$ cat config.mk
export PLATFORM = ihp-sg13g2
export DESIGN_NAME = m_adder_sequencer
export DESIGN_NICKNAME = d
export VERILOG_FILES = /design/src/rtl/m_adder_sequencer.sv
export SDC_FILE = /design/constraint.sdc
export NUM_CORES = 1
export LEC_CHECK = 0
export BUFFER_PORTS_ARGS = -buffer_cell sg13g2_buf_2
export CAP_MARGIN = 20
export CORE_ASPECT_RATIO = 0.9
export CORE_MARGIN = 24
export CORE_UTILIZATION = 50
export CTS_CLUSTER_DIAMETER = 40
export DETAILED_ROUTE_END_ITERATION = 16
export PLACE_DENSITY = 0.77
export SLEW_MARGIN = 20
export SYNTH_ARGS = -nofsm -noshare
export SYNTH_HDL_FRONTEND = slang
export SYNTH_SLANG_ARGS = --single-unit
$ cat constraint.sdc
create_clock -name clk -period 1.1 [get_ports clk]
set_input_delay 0.165 -clock clk [delete_from_list [all_inputs] [get_ports clk]]
set_output_delay 0.165 -clock clk [all_outputs]
set_load 0.05 [all_outputs]
$ cat src/rtl/m_adder_sequencer.sv
// Wide add/subtract sequencer: drives an external 4-bit adder one nibble per clock,
// LSB first, rippling the carry through a register and assembling the W-bit result.
module m_adder_sequencer #(
    parameter int NIBBLES = 4
) (
    input  logic                 clk,
    input  logic                 rst,
    input  logic                 start,
    input  logic                 sub,
    input  logic                 cin,
    input  logic [4*NIBBLES-1:0] op_a,
    input  logic [4*NIBBLES-1:0] op_b,
    output logic [3:0]           add_a,
    output logic [3:0]           add_b,
    output logic                 add_cin,
    input  logic [3:0]           add_s,
    input  logic                 add_cout,
    output logic                 busy,
    output logic                 done,
    output logic [4*NIBBLES-1:0] sum,
    output logic                 cout,
    output logic                 ovf
);

    localparam int W  = 4 * NIBBLES;
    localparam int SW = (NIBBLES > 1) ? $clog2(NIBBLES) : 1;
    localparam logic [SW-1:0] LAST_STEP = SW'(NIBBLES - 1);

    typedef enum logic [1:0] {
        IDLE = 2'd0,
        RUN  = 2'd1,
        DONE = 2'd2
    } state_t;

    state_t          state_r;
    state_t          state_s;
    logic [W-1:0]    a_r;
    logic [W-1:0]    b_r;
    logic            carry_r;
    logic [SW-1:0]   step_r;
    logic [W-1:0]    sum_r;
    logic            cout_r;
    logic            ovf_r;
    logic            busy_r;
    logic            done_r;
    logic            accept_s;
    logic [SW+1:0]   nib_base_s;

    // Two's-complement overflow: operands agree in sign but the result does not.
    function automatic logic f_signed_ovf(input logic a_msb, input logic b_msb, input logic s_msb);
        return (a_msb == b_msb) && (s_msb != a_msb);
    endfunction

    assign accept_s   = start && ((state_r == IDLE) || (state_r == DONE));
    assign nib_base_s = {step_r, 2'b00};

    // Next-state decode.
    always_comb begin
        state_s = IDLE;
        case (state_r)
            IDLE: begin
                if (start) state_s = RUN;
                else       state_s = IDLE;
            end
            RUN: begin
                if (step_r == LAST_STEP) state_s = DONE;
                else                     state_s = RUN;
            end
            DONE: begin
                if (start) state_s = RUN;
                else       state_s = IDLE;
            end
            default: state_s = IDLE;
        endcase
    end

    // Adder operand mux: current nibble of latched operands while running, else zero.
    always_comb begin
        add_a   = 4'h0;
        add_b   = 4'h0;
        add_cin = 1'b0;
        if (state_r == RUN) begin
            add_a   = a_r[nib_base_s +: 4];
            add_b   = b_r[nib_base_s +: 4];
            add_cin = carry_r;
        end else begin
            add_a   = 4'h0;
            add_b   = 4'h0;
            add_cin = 1'b0;
        end
    end

    // State, operand latch, carry ripple and result assembly.
    always_ff @(posedge clk) begin
        if (rst) begin
            state_r <= IDLE;
            a_r     <= '0;
            b_r     <= '0;
            carry_r <= 1'b0;
            step_r  <= '0;
            sum_r   <= '0;
            cout_r  <= 1'b0;
            ovf_r   <= 1'b0;
            busy_r  <= 1'b0;
            done_r  <= 1'b0;
        end else begin
            state_r <= state_s;
            busy_r  <= (state_s == RUN);
            done_r  <= (state_s == DONE);
            if (accept_s) begin
                a_r     <= op_a;
                // Subtraction is A + ~B + 1, so invert B once here.
                b_r     <= sub ? ~op_b : op_b;
                carry_r <= sub ? 1'b1 : cin;
                step_r  <= '0;
                sum_r   <= '0;
            end else if (state_r == RUN) begin
                sum_r[nib_base_s +: 4] <= add_s;
                carry_r                <= add_cout;
                if (step_r == LAST_STEP) begin
                    step_r <= '0;
                    cout_r <= add_cout;
                    ovf_r  <= f_signed_ovf(a_r[W-1], b_r[W-1], add_s[3]);
                end else begin
                    step_r <= step_r + SW'(1);
                end
            end else begin
                step_r <= step_r;
            end
        end
    end

    assign busy = busy_r;
    assign done = done_r;
    assign sum  = sum_r;
    assign cout = cout_r;
    assign ovf  = ovf_r;

endmodule

Word level (Yosys, flattened, before mapping). Cells that the tools add are included.

Add/subtract/negate cells: 2. $mul: 0. Div/mod/pow operators: 0. Magnitude comparators: 0. Equal/unequal tests: 7. Shift operators: 4. Muxes and demuxes: 12. Bitwise operators: 2. Reductions and logical operators: 8.

Operators by type and width (number): variable part select 16 x 5 -> 4 bit (2); bitwise mux 16 bit (1); two-way mux 16 bit (1); inverter 16 bit (1); variable shift 4 x 6 -> 16 bit, first input constant (1); variable part select 4 x 6 -> 16 bit (1); two-way mux 4 bit (2); == test 2 bit, second input constant (3); negator 4 -> 6 bit (1); two-way mux 1 bit (5); == test 2 x 1 -> 1 bit, second input constant (2); two-way mux 2 bit (2); case mux 2 bit (2 select lines) (1); OR reduction 2 bit (2); AND reduction 3 bit (1); adder 2 x 1 -> 2 bit, second input constant (1); logical AND 1 bit (2); zero test 2 bit (1); nonzero test 2 bit (1); == test 1 bit (1); logical OR 1 bit (1); inequality test 1 bit (1); inverter 1 bit (1).

Flip-flop bits (word level): 57. Bits in latches: 0. Bits in writable memories: 0. Memory bits (read-only): 0. Output and inout bits: 29. Memories kept: 0.

Longest topological paths before layout. Gate-level depths: netlist of run 1.

Depth after elaboration: 5. Gate-level depth with buffers: 6.

Worst setup path after synthesis of run 1. No wires, ideal clock.

Path type: reg2out. Start point: register state_r[0]. End point: output add_cin. Arrival: 915 ps. Data required time: 935 ps. Setup slack: 20 ps. Cell stages (with the launch flop): 4. Path buffers: 1. Path through: dfrbpq_1 nor2b_2 buf_2 and2_1.

Longest elaborated chain between the ends: 2.

RTL lines: from (decl) (RTL line 35) `state_t state_r;`; from (signal assigned) (RTL line 107) `state_r <= state_s;`; == test 2 x 1 -> 1 bit (RTL line 82) `if (state_r == RUN) begin`; two-way mux 1 bit (RTL line 82); to (decl) (RTL line 15) `output logic add_cin,`.

No other way between the ends.

Final worst setup path of run 1.
Start point: register step_r[0]. End point: output add_b[0].

Longest elaborated chain between the ends: 2.

RTL lines: from (decl) (RTL line 40) `logic [SW-1:0] step_r;`; from (signal assigned) (RTL line 125) `step_r <= step_r + SW'(1);`; from (signal assigned) (RTL line 128) `step_r <= step_r;`; variable part select 16 x 5 -> 4 bit (RTL line 84) `add_b = b_r[nib_base_s +: 4];`; two-way mux 4 bit (RTL line 82); to (decl) (RTL line 14) `output logic [3:0] add_b,`.

No other way between the ends.

==> summary.md, run 1 <==
| Metric | Value |
|---|---|
| GRT Total Usage | `0.06350` |
| Ratio of final minimum period to clock period | `1.054` |
| Die height | `143.5 um` |
| Initial antenna violation count | `0` |
| Metal4 WL | `185 um` |
| ANT cells | `0` |
| Layout cell share with drive strength beyond 1 | `0.2546` |
| Sw Pwr | `700.7 uW` |
| Metal2 wire length | `5.545 mm` |
| Initial DRC Count | `117` |
| Post-DP HPWL | `7.970 mm` |
| Final nets | `475` |
| Avg Inst Size Synth | `17.85 um2` |
| Crit path time final | `1159 ps` |
| Final Worst Setup Slack | `-59.00 ps` |
| Cell variety after synth | `30` |
| Clock skew | `5.558 ps` |
| Area delta synth->final | `27.09%` |
| Compound-gate portion of the synthesized area | `0.06979` |
| Fill count | `470` |
| Pleak | `237.3 nW` |
| Post-synthesis mux area share | `0.06013` |
| Xor/xnor share of the synthesized area | `0.04868` |
| Largest family of logic cells by synthesized area | `simple AND/OR/NAND/NOR gates` |
| Worst-Margin Slew | `244.2 ps` |
| Vias | `2227` |
| Clock power frac | `0.176` |
| Peak supply drop | `0.006981 V` |
| Later-pin clock latency in the skew report | `240 ps` |
| Clk sink count | `55` |
| Minimum hold slack | `97.87 ps` |
| Routed WL per cell | `23.04 um` |
| Total core area | `9624 um2` |
| Via density | `5.155` |
| Starting Density | `0.5268` |
| Sequential area share after synthesis | `0.5315` |
| DR WL Metal3 | `4.221 mm` |
| First-pass GRT wire length | `15.45 mm` |
| Final core utilization | `0.6695` |
| Hold Crit Class | `input port to flop` |
| CP required | `940 ps` |
| DRC Markers | `0` |
| Final WL | `9.953 mm` |
| H-tree depth | `3` |
| Gpl congestion | `0.5317` |
| CTS tree | `built` |
| Slew HR | `0.9026` |
| Max Root-Sink Buffers | `2` |
| Tap cells | `0` |
| Max Slew Vio Count | `0` |
| Die area | `22120 um2` |
| Number of global-route vias before repair | `2349` |
| Max cap viols | `0` |
| CTS Buf Count | `9` |
| First-pass iteration count of the detailed router | `4` |
| Sequential Power Share | `0.704` |
| Final Setup Violations | `8` |
| Logic pwr share | `0.120` |
| DIE WIDTH | `154.1 um` |
| FP Rows | `24` |
| Total negative slack | `-351.5 ps` |
| P_int | `3.354 mW` |
| PD cells | `629.4 nW/um2` |
| Count of nets left with antenna violations after detail routing | `0` |
| Design area | `6443 um2` |
| Failing checks | `setup timing` |
| Pins over their fanout limit | `0` |
| CP Data Arrival Time | `990 ps` |
| Crit end category | `output pin` |
| Fin. Hold Viols | `0` |
| Clk Tree Root Cell | `buf_4` |
| WS Path Type | `flop to output pin` |
| Mapped Cells | `284` |
| IO Port Bufs | `70` |
| Gr ovfl total | `0` |
| Register bit total from synthesis | `55` |
| Clk slew on worst S/H paths | `50 ps` |
| Number of I/O pins | `71` |
| Placed inst area | `6060 um2` |
| CTS Hold Bufs | `0` |
| RSZ-0062 raised after global routing | `yes` |
| Fmax | `862.8 MHz` |
| Outcome | `complete, but fails checks` |
| Net Sw Frac | `0.1728` |
| Largest net degree at the start of global routing | `9` |
| Simple-gate share of the synthesized area | `0.2269` |
| Post-Syn Area | `5069 um2` |
| Critical-path maximum fanout | `5` |
| CP Launch Type | `flop` |
| YS warnings | `1` |
path summary, 6_finish.rpt:
kind | cells after the start | to | slack (ps) | start
setup / recovery | 4 | add_b[0] | -60 | step_r[0]
hold / removal | 3 | a_r[5] | 100 | op_a[5]
setup reg to reg | 5 | ovf | 90 | step_r[0]
hold reg to reg | 2 | sum[6] | 290 | sum[6]
cell type report:
type / count / area [um2] / share of cell area
Clock buffer: 9 / 130.6 / 0.02028
Clock inverter: 1 / 5.443 / 0.0008448
Inverter: 2 / 12.70 / 0.001971
Multi-Input combinational cell: 203 / 2067 / 0.3208
Sequential cell: 55 / 2698 / 0.4188
Tie cell: 55 / 399.2 / 0.06195
Timing Repair Buffer: 107 / 1130 / 0.1754
routing by layer:
| metal | vias up | track usage | part of all wire |
|---|---|---|---|
| Metal5 | - | 0 | 0 |
| Metal4 | 0 | 0.0004256 | 0.019 |
| Metal3 | 40 | 0.09713 | 0.42 |
| Metal2 | 956 | 0.1656 | 0.56 |
| Metal1 | 1231 | - | - |
synthesized netlist by cell type (all sizes together):
library cell | count | area [um2]
a21o | 1 | 12.70
a21oi | 28 | 254.0
a221oi | 1 | 14.52
and2 | 9 | 81.65
buf | 23 | 299.4
dfrbpq | 55 | 2694
inv | 2 | 12.70
mux4 | 8 | 304.8
nand2 | 51 | 381.0
nand2b | 7 | 68.95
nand3 | 9 | 81.65
nand3b | 1 | 12.70
nor2 | 39 | 286.7
nor2b | 2 | 25.40
nor3 | 19 | 179.6
nor4 | 1 | 10.89
o21ai | 8 | 72.58
or2 | 1 | 9.072
or3 | 1 | 12.70
tiehi | 1 | 7.258
xnor2 | 1 | 14.52
xor2 | 16 | 232.2
cell families after synthesis:
logic type,count (synthesis)
AND/OR/NAND/NOR,140
multiplexers,8
buffers and inverters,25
XOR/XNOR,17
flip-flops,55
other,1
AO/OA/AOI/OAI,38
critical path: stages (launching register included):
cell and delay [ps]:
dfrbpq_2 240, buf_8 110, mux4_1 220, and2_2 100, buf_8 90
layout by cell type, fill, tap and decap left out:
| cell type | instances |
|---|---|
| nand2b_2 | 1 |
| or2_2 | 1 |
| xnor2_1 | 1 |
| dfrbpq_2 | 2 |
| nor3_2 | 1 |
| nand3_1 | 9 |
| nor4_1 | 1 |
| inv_2 | 1 |
| mux4_1 | 8 |
| buf_1 | 22 |
| a221oi_1 | 1 |
| buf_2 | 70 |
| nand2_1 | 48 |
| xor2_1 | 16 |
| o21ai_1 | 8 |
| nor2_1 | 37 |
| nor2b_2 | 2 |
| buf_4 | 11 |
| nand2b_1 | 6 |
| tiehi | 55 |
| buf_8 | 13 |
| nand3b_1 | 1 |
| and2_1 | 6 |
| nor3_1 | 18 |
| a21oi_1 | 28 |
| nand2_2 | 3 |
| dfrbpq_1 | 53 |
| and2_2 | 3 |
| or3_1 | 1 |
| a21o_1 | 1 |
| nor2_2 | 2 |
| inv_1 | 2 |
power by group through the flow:
| stage | clock network [mW] | registers, mW | logic, mW |
|---|---|---|---|
| 5_1_grt | 0.794 | 2.86 | 0.535 |
| 6_report | 0.715 | 2.85 | 0.486 |
| 2_1_floorplan | 0 | 2.89 | 0.308 |
| 3_5_place_dp | 0 | 2.89 | 0.439 |
| 3_3_place_gp | 0 | 2.89 | 0.433 |
| 4_1_cts | 0.731 | 2.85 | 0.476 |
per-stage QoR:
| step | power, mW | worst slack (ps) | std cells |
|---|---|---|---|
| after floorplan | 3.202 | 19.72 | 338 |
| after global placement | 3.320 | 133.6 | 414 |
| after detailed placement | 3.331 | 97.13 | 414 |
| after CTS | 4.062 | -74.43 | 431 |
| after global routing | 4.187 | -119.0 | 432 |
| final | 4.055 | -59.00 | 432 |
registers in the layout, summed over array words and instances (netlist names):
signal   cells
a_r         16
b_r         16
carry_r      1
cout         1
ovf          1
state_r      2
step_r       2
sum         16
timing repair:
| action | in CTS | in global routing |
|---|---|---|
| pin swaps | 8 | 2 |
| resized for setup | 23 | 11 |
| setup endpoints to repair | 9 | 30 |
| setup buffers | 7 | 1 |
(Power assumes the default switching activity.)
==> run 2: changes to the inputs <==
Clock period 1.1 ns to 1.3 ns, I/O delays scaled along.
==> run 2 against run 1 <==
Against the previous run:
- register-to-register slack improved by 170 ps
- combinational power decreased by 22%
- sequential share of layout area increased by 1.6 points
- critical path type unchanged
- critical path depth unchanged
- final cell count decreased by 1.6%
- hold slack improved by 28 ps
- the flow now finishes without violations
- first-iteration DRC count increased by 23%
==> summary.md, run 2 (synthesized netlist as in run 1, its figures left out) <==
| Metric | Value |
|---|---|
| Commonest cells after routing, fill and taps aside | `buf_2 (71), tiehi (55), dfrbpq_1 (54)` |
| Later-pin clock latency in the skew report | `230 ps (about the same)` |
| Vias | `2221 (-0.27%)` |
| Gpl congestion | `0.5232 (-1.6%)` |
| Total stage count of the critical path | `4 (unchanged)` |
| First-pass iteration count of the detailed router | `4 (unchanged)` |
| Most common cell after layout, fill and taps aside | `buf_2` |
| PD cells | `549.0 nW/um2 (-13%)` |
| Max Root-Sink Buffers | `2 (unchanged)` |
| Worst-Margin Slew | `233.1 ps (-11.13 ps)` |
| Final Setup Violations | `0 (-8)` |
| Gr ovfl total | `0 (unchanged)` |
| Pleak | `242.5 nW (+2.2%)` |
| CP Data Arrival Time | `1040 ps (+50 ps)` |
| Clk Tree Root Cell | `buf_4` |
| Clock skew | `3.623 ps (-1.935 ps)` |
| DIE WIDTH | `154.1 um (unchanged)` |
| H-tree depth | `3 (unchanged)` |
| ANT cells | `0 (unchanged)` |
| First-pass GRT wire length | `15.99 mm (+3.5%)` |
| Crit path time final | `1230 ps` |
| CP bufs+invs | `2 (unchanged)` |
| Die height | `143.5 um (unchanged)` |
| Critical-path maximum fanout | `5 (unchanged)` |
| Final WL | `10.34 mm (+3.9%)` |
| Worst setup path endpoint | `add_b[0]` |
| Clk slew on worst S/H paths | `50 ps (about the same)` |
| WS Path Type | `flop to output pin` |
| Layout cell share with drive strength beyond 1 | `0.2212 (-0.03345)` |
| CTS tree | `built` |
| Fmax | `813.0 MHz` |
| CTS Hold Bufs | `0 (unchanged)` |
| Critical path cell sequence | `buf_4, mux4_1, and2_1, buf_2` |
| Crit. Startpoint | `step_r[0]` |
| Outcome | `finished, final reports clean` |
| Max Slew Vio Count | `0 (unchanged)` |
| Cell family with most CP delay | `buffers and inverters` |
| Number of I/O pins | `71 (unchanged)` |
| FF-to-FF End | `sum[7]` |
| IO Port Bufs | `70 (unchanged)` |
| CTS Buf Count | `9 (unchanged)` |
| Fin. Hold Viols | `0 (unchanged)` |
| Number of global-route vias before repair | `2403 (+2.3%)` |
| Routed WL per cell | `24.33 um (+5.6%)` |
| Crit end category | `output pin` |
| Slowest-stage cell, CP | `mux4_1` |
| Clk sink count | `55 (unchanged)` |
| Power Total | `3.405 mW (-16%)` |
| GRT Total Usage | `0.06550 (+0.002003)` |
| Final core utilization | `0.6444 (-0.02508)` |
| Total core area | `9624 um2 (unchanged)` |
| Placed inst area | `6022 um2 (-0.63%)` |
| Max cap viols | `0 (unchanged)` |
| Peak supply drop | `0.005318 V (-24%)` |
| Starting Density | `0.5268 (unchanged)` |
| Initial antenna violation count | `0 (unchanged)` |
| Design area | `6202 um2 (-3.7%)` |
| Area delta synth->final | `22.33%` |
| Slew HR | `0.9070 (+0.004437)` |
| Via density | `5.226 (+1.4%)` |
| CP required | `1110 ps (+170 ps)` |
| Post-DP HPWL | `8.320 mm (+4.4%)` |
| Initial DRC Count | `144 (+23%)` |
| Die area | `22120 um2 (unchanged)` |
| CP Launch Type | `flop` |
| Hold Crit Class | `input port to flop` |
| Largest net degree at the start of global routing | `9 (unchanged)` |
| Minimum hold slack | `125.9 ps (+28.05 ps)` |
| Final nets | `468 (-1.5%)` |
| FP Rows | `24 (unchanged)` |
| Final Worst Setup Slack | `69.97 ps (+129.0 ps)` |
| Reg2reg start | `state_r[0]` |
| Fill count | `506 (+7.7%)` |
| Reg2Reg Depth | `6 (+1)` |
| Ratio of final minimum period to clock period | `0.9462` |
| Pins over their fanout limit | `0 (unchanged)` |
| DRC Markers | `0 (unchanged)` |
| Reg2Reg Setup Slack | `260 ps (+170 ps)` |
| Count of nets left with antenna violations after detail routing | `0 (unchanged)` |
| Crit-path max cell delay | `240 ps (about the same)` |
| Tap cells | `0 (unchanged)` |
| Pre-CTS setup slack | `206.9 ps (+109.7 ps)` |
## run 2: cell types whose count changed in the layout (fill, tap and decap cells not counted), moves of 3 or more
cell	previous run	this run
and2_1	6	9
buf_8	13	2
buf_1	22	25
and2_2	3	0
## run 2: metal layers
layer / track usage / part of all wire / vias up / wire (um)
Metal1: - / - / 1219 / -
Metal2: 0.1760 / 0.56 / 982 / 5824
Metal3: 0.09665 / 0.43 / 20 / 4417
Metal4: 0 / 0.0097 / 0 / 100
Metal5: 0 / 0 / - / 0
## run 2: worst min-delay path by stage
stage,to,cells past startpoint,slack (ps),from
finish,a_r[2],3,130,op_a[2]
global route,a_r[5],3,100,op_a[5]
CTS,a_r[2],3,120,op_a[2]
detailed placement,sum[4],2,280,sum[4]
global placement,sum[3],2,270,sum[3]
floorplan,a_r[4],2,280,a_r[4]
## run 2: through the flow
| stage | std cells | setup TNS, ps |
|---|---|---|
| after global routing | 425 | -4.091 |
| after global placement | 413 | 0 |
| after floorplan | 338 | 0 |
| after detailed placement | 413 | 0 |
| after CTS | 425 | 0 |
| final | 425 | 0 |
## run 2: timing repair
action / 4_1_cts / 5_1_grt
resized for setup: 1 / 5
setup buffers: 2 / 0
gates cloned: 0 / 0
setup endpoints to repair: 4 / 9
## run 2: worst min-delay path, stage by stage
cell and delay, ps:
buf_2 60, nand2_1 30, a21oi_1 50
## run 2: final cells by class
cell class,instances,area (um2),area share
Clock inverter,1,5.443,0.0008777
Multi-Input combinational cell,203,2056,0.3315
Sequential cell,55,2696,0.4348
Clock buffer,9,130.6,0.02106
Inverter,2,12.70,0.002048
Timing Repair Buffer,100,901.8,0.1454
Tie cell,55,399.2,0.06437
## run 2: power by group
part	internal, mW	switching [mW]	total, mW
Combinational	0.166	0.212	0.378
Sequential	2.38	0.0330	2.42
Clock	0.258	0.352	0.610
Total	2.81	0.597	3.40
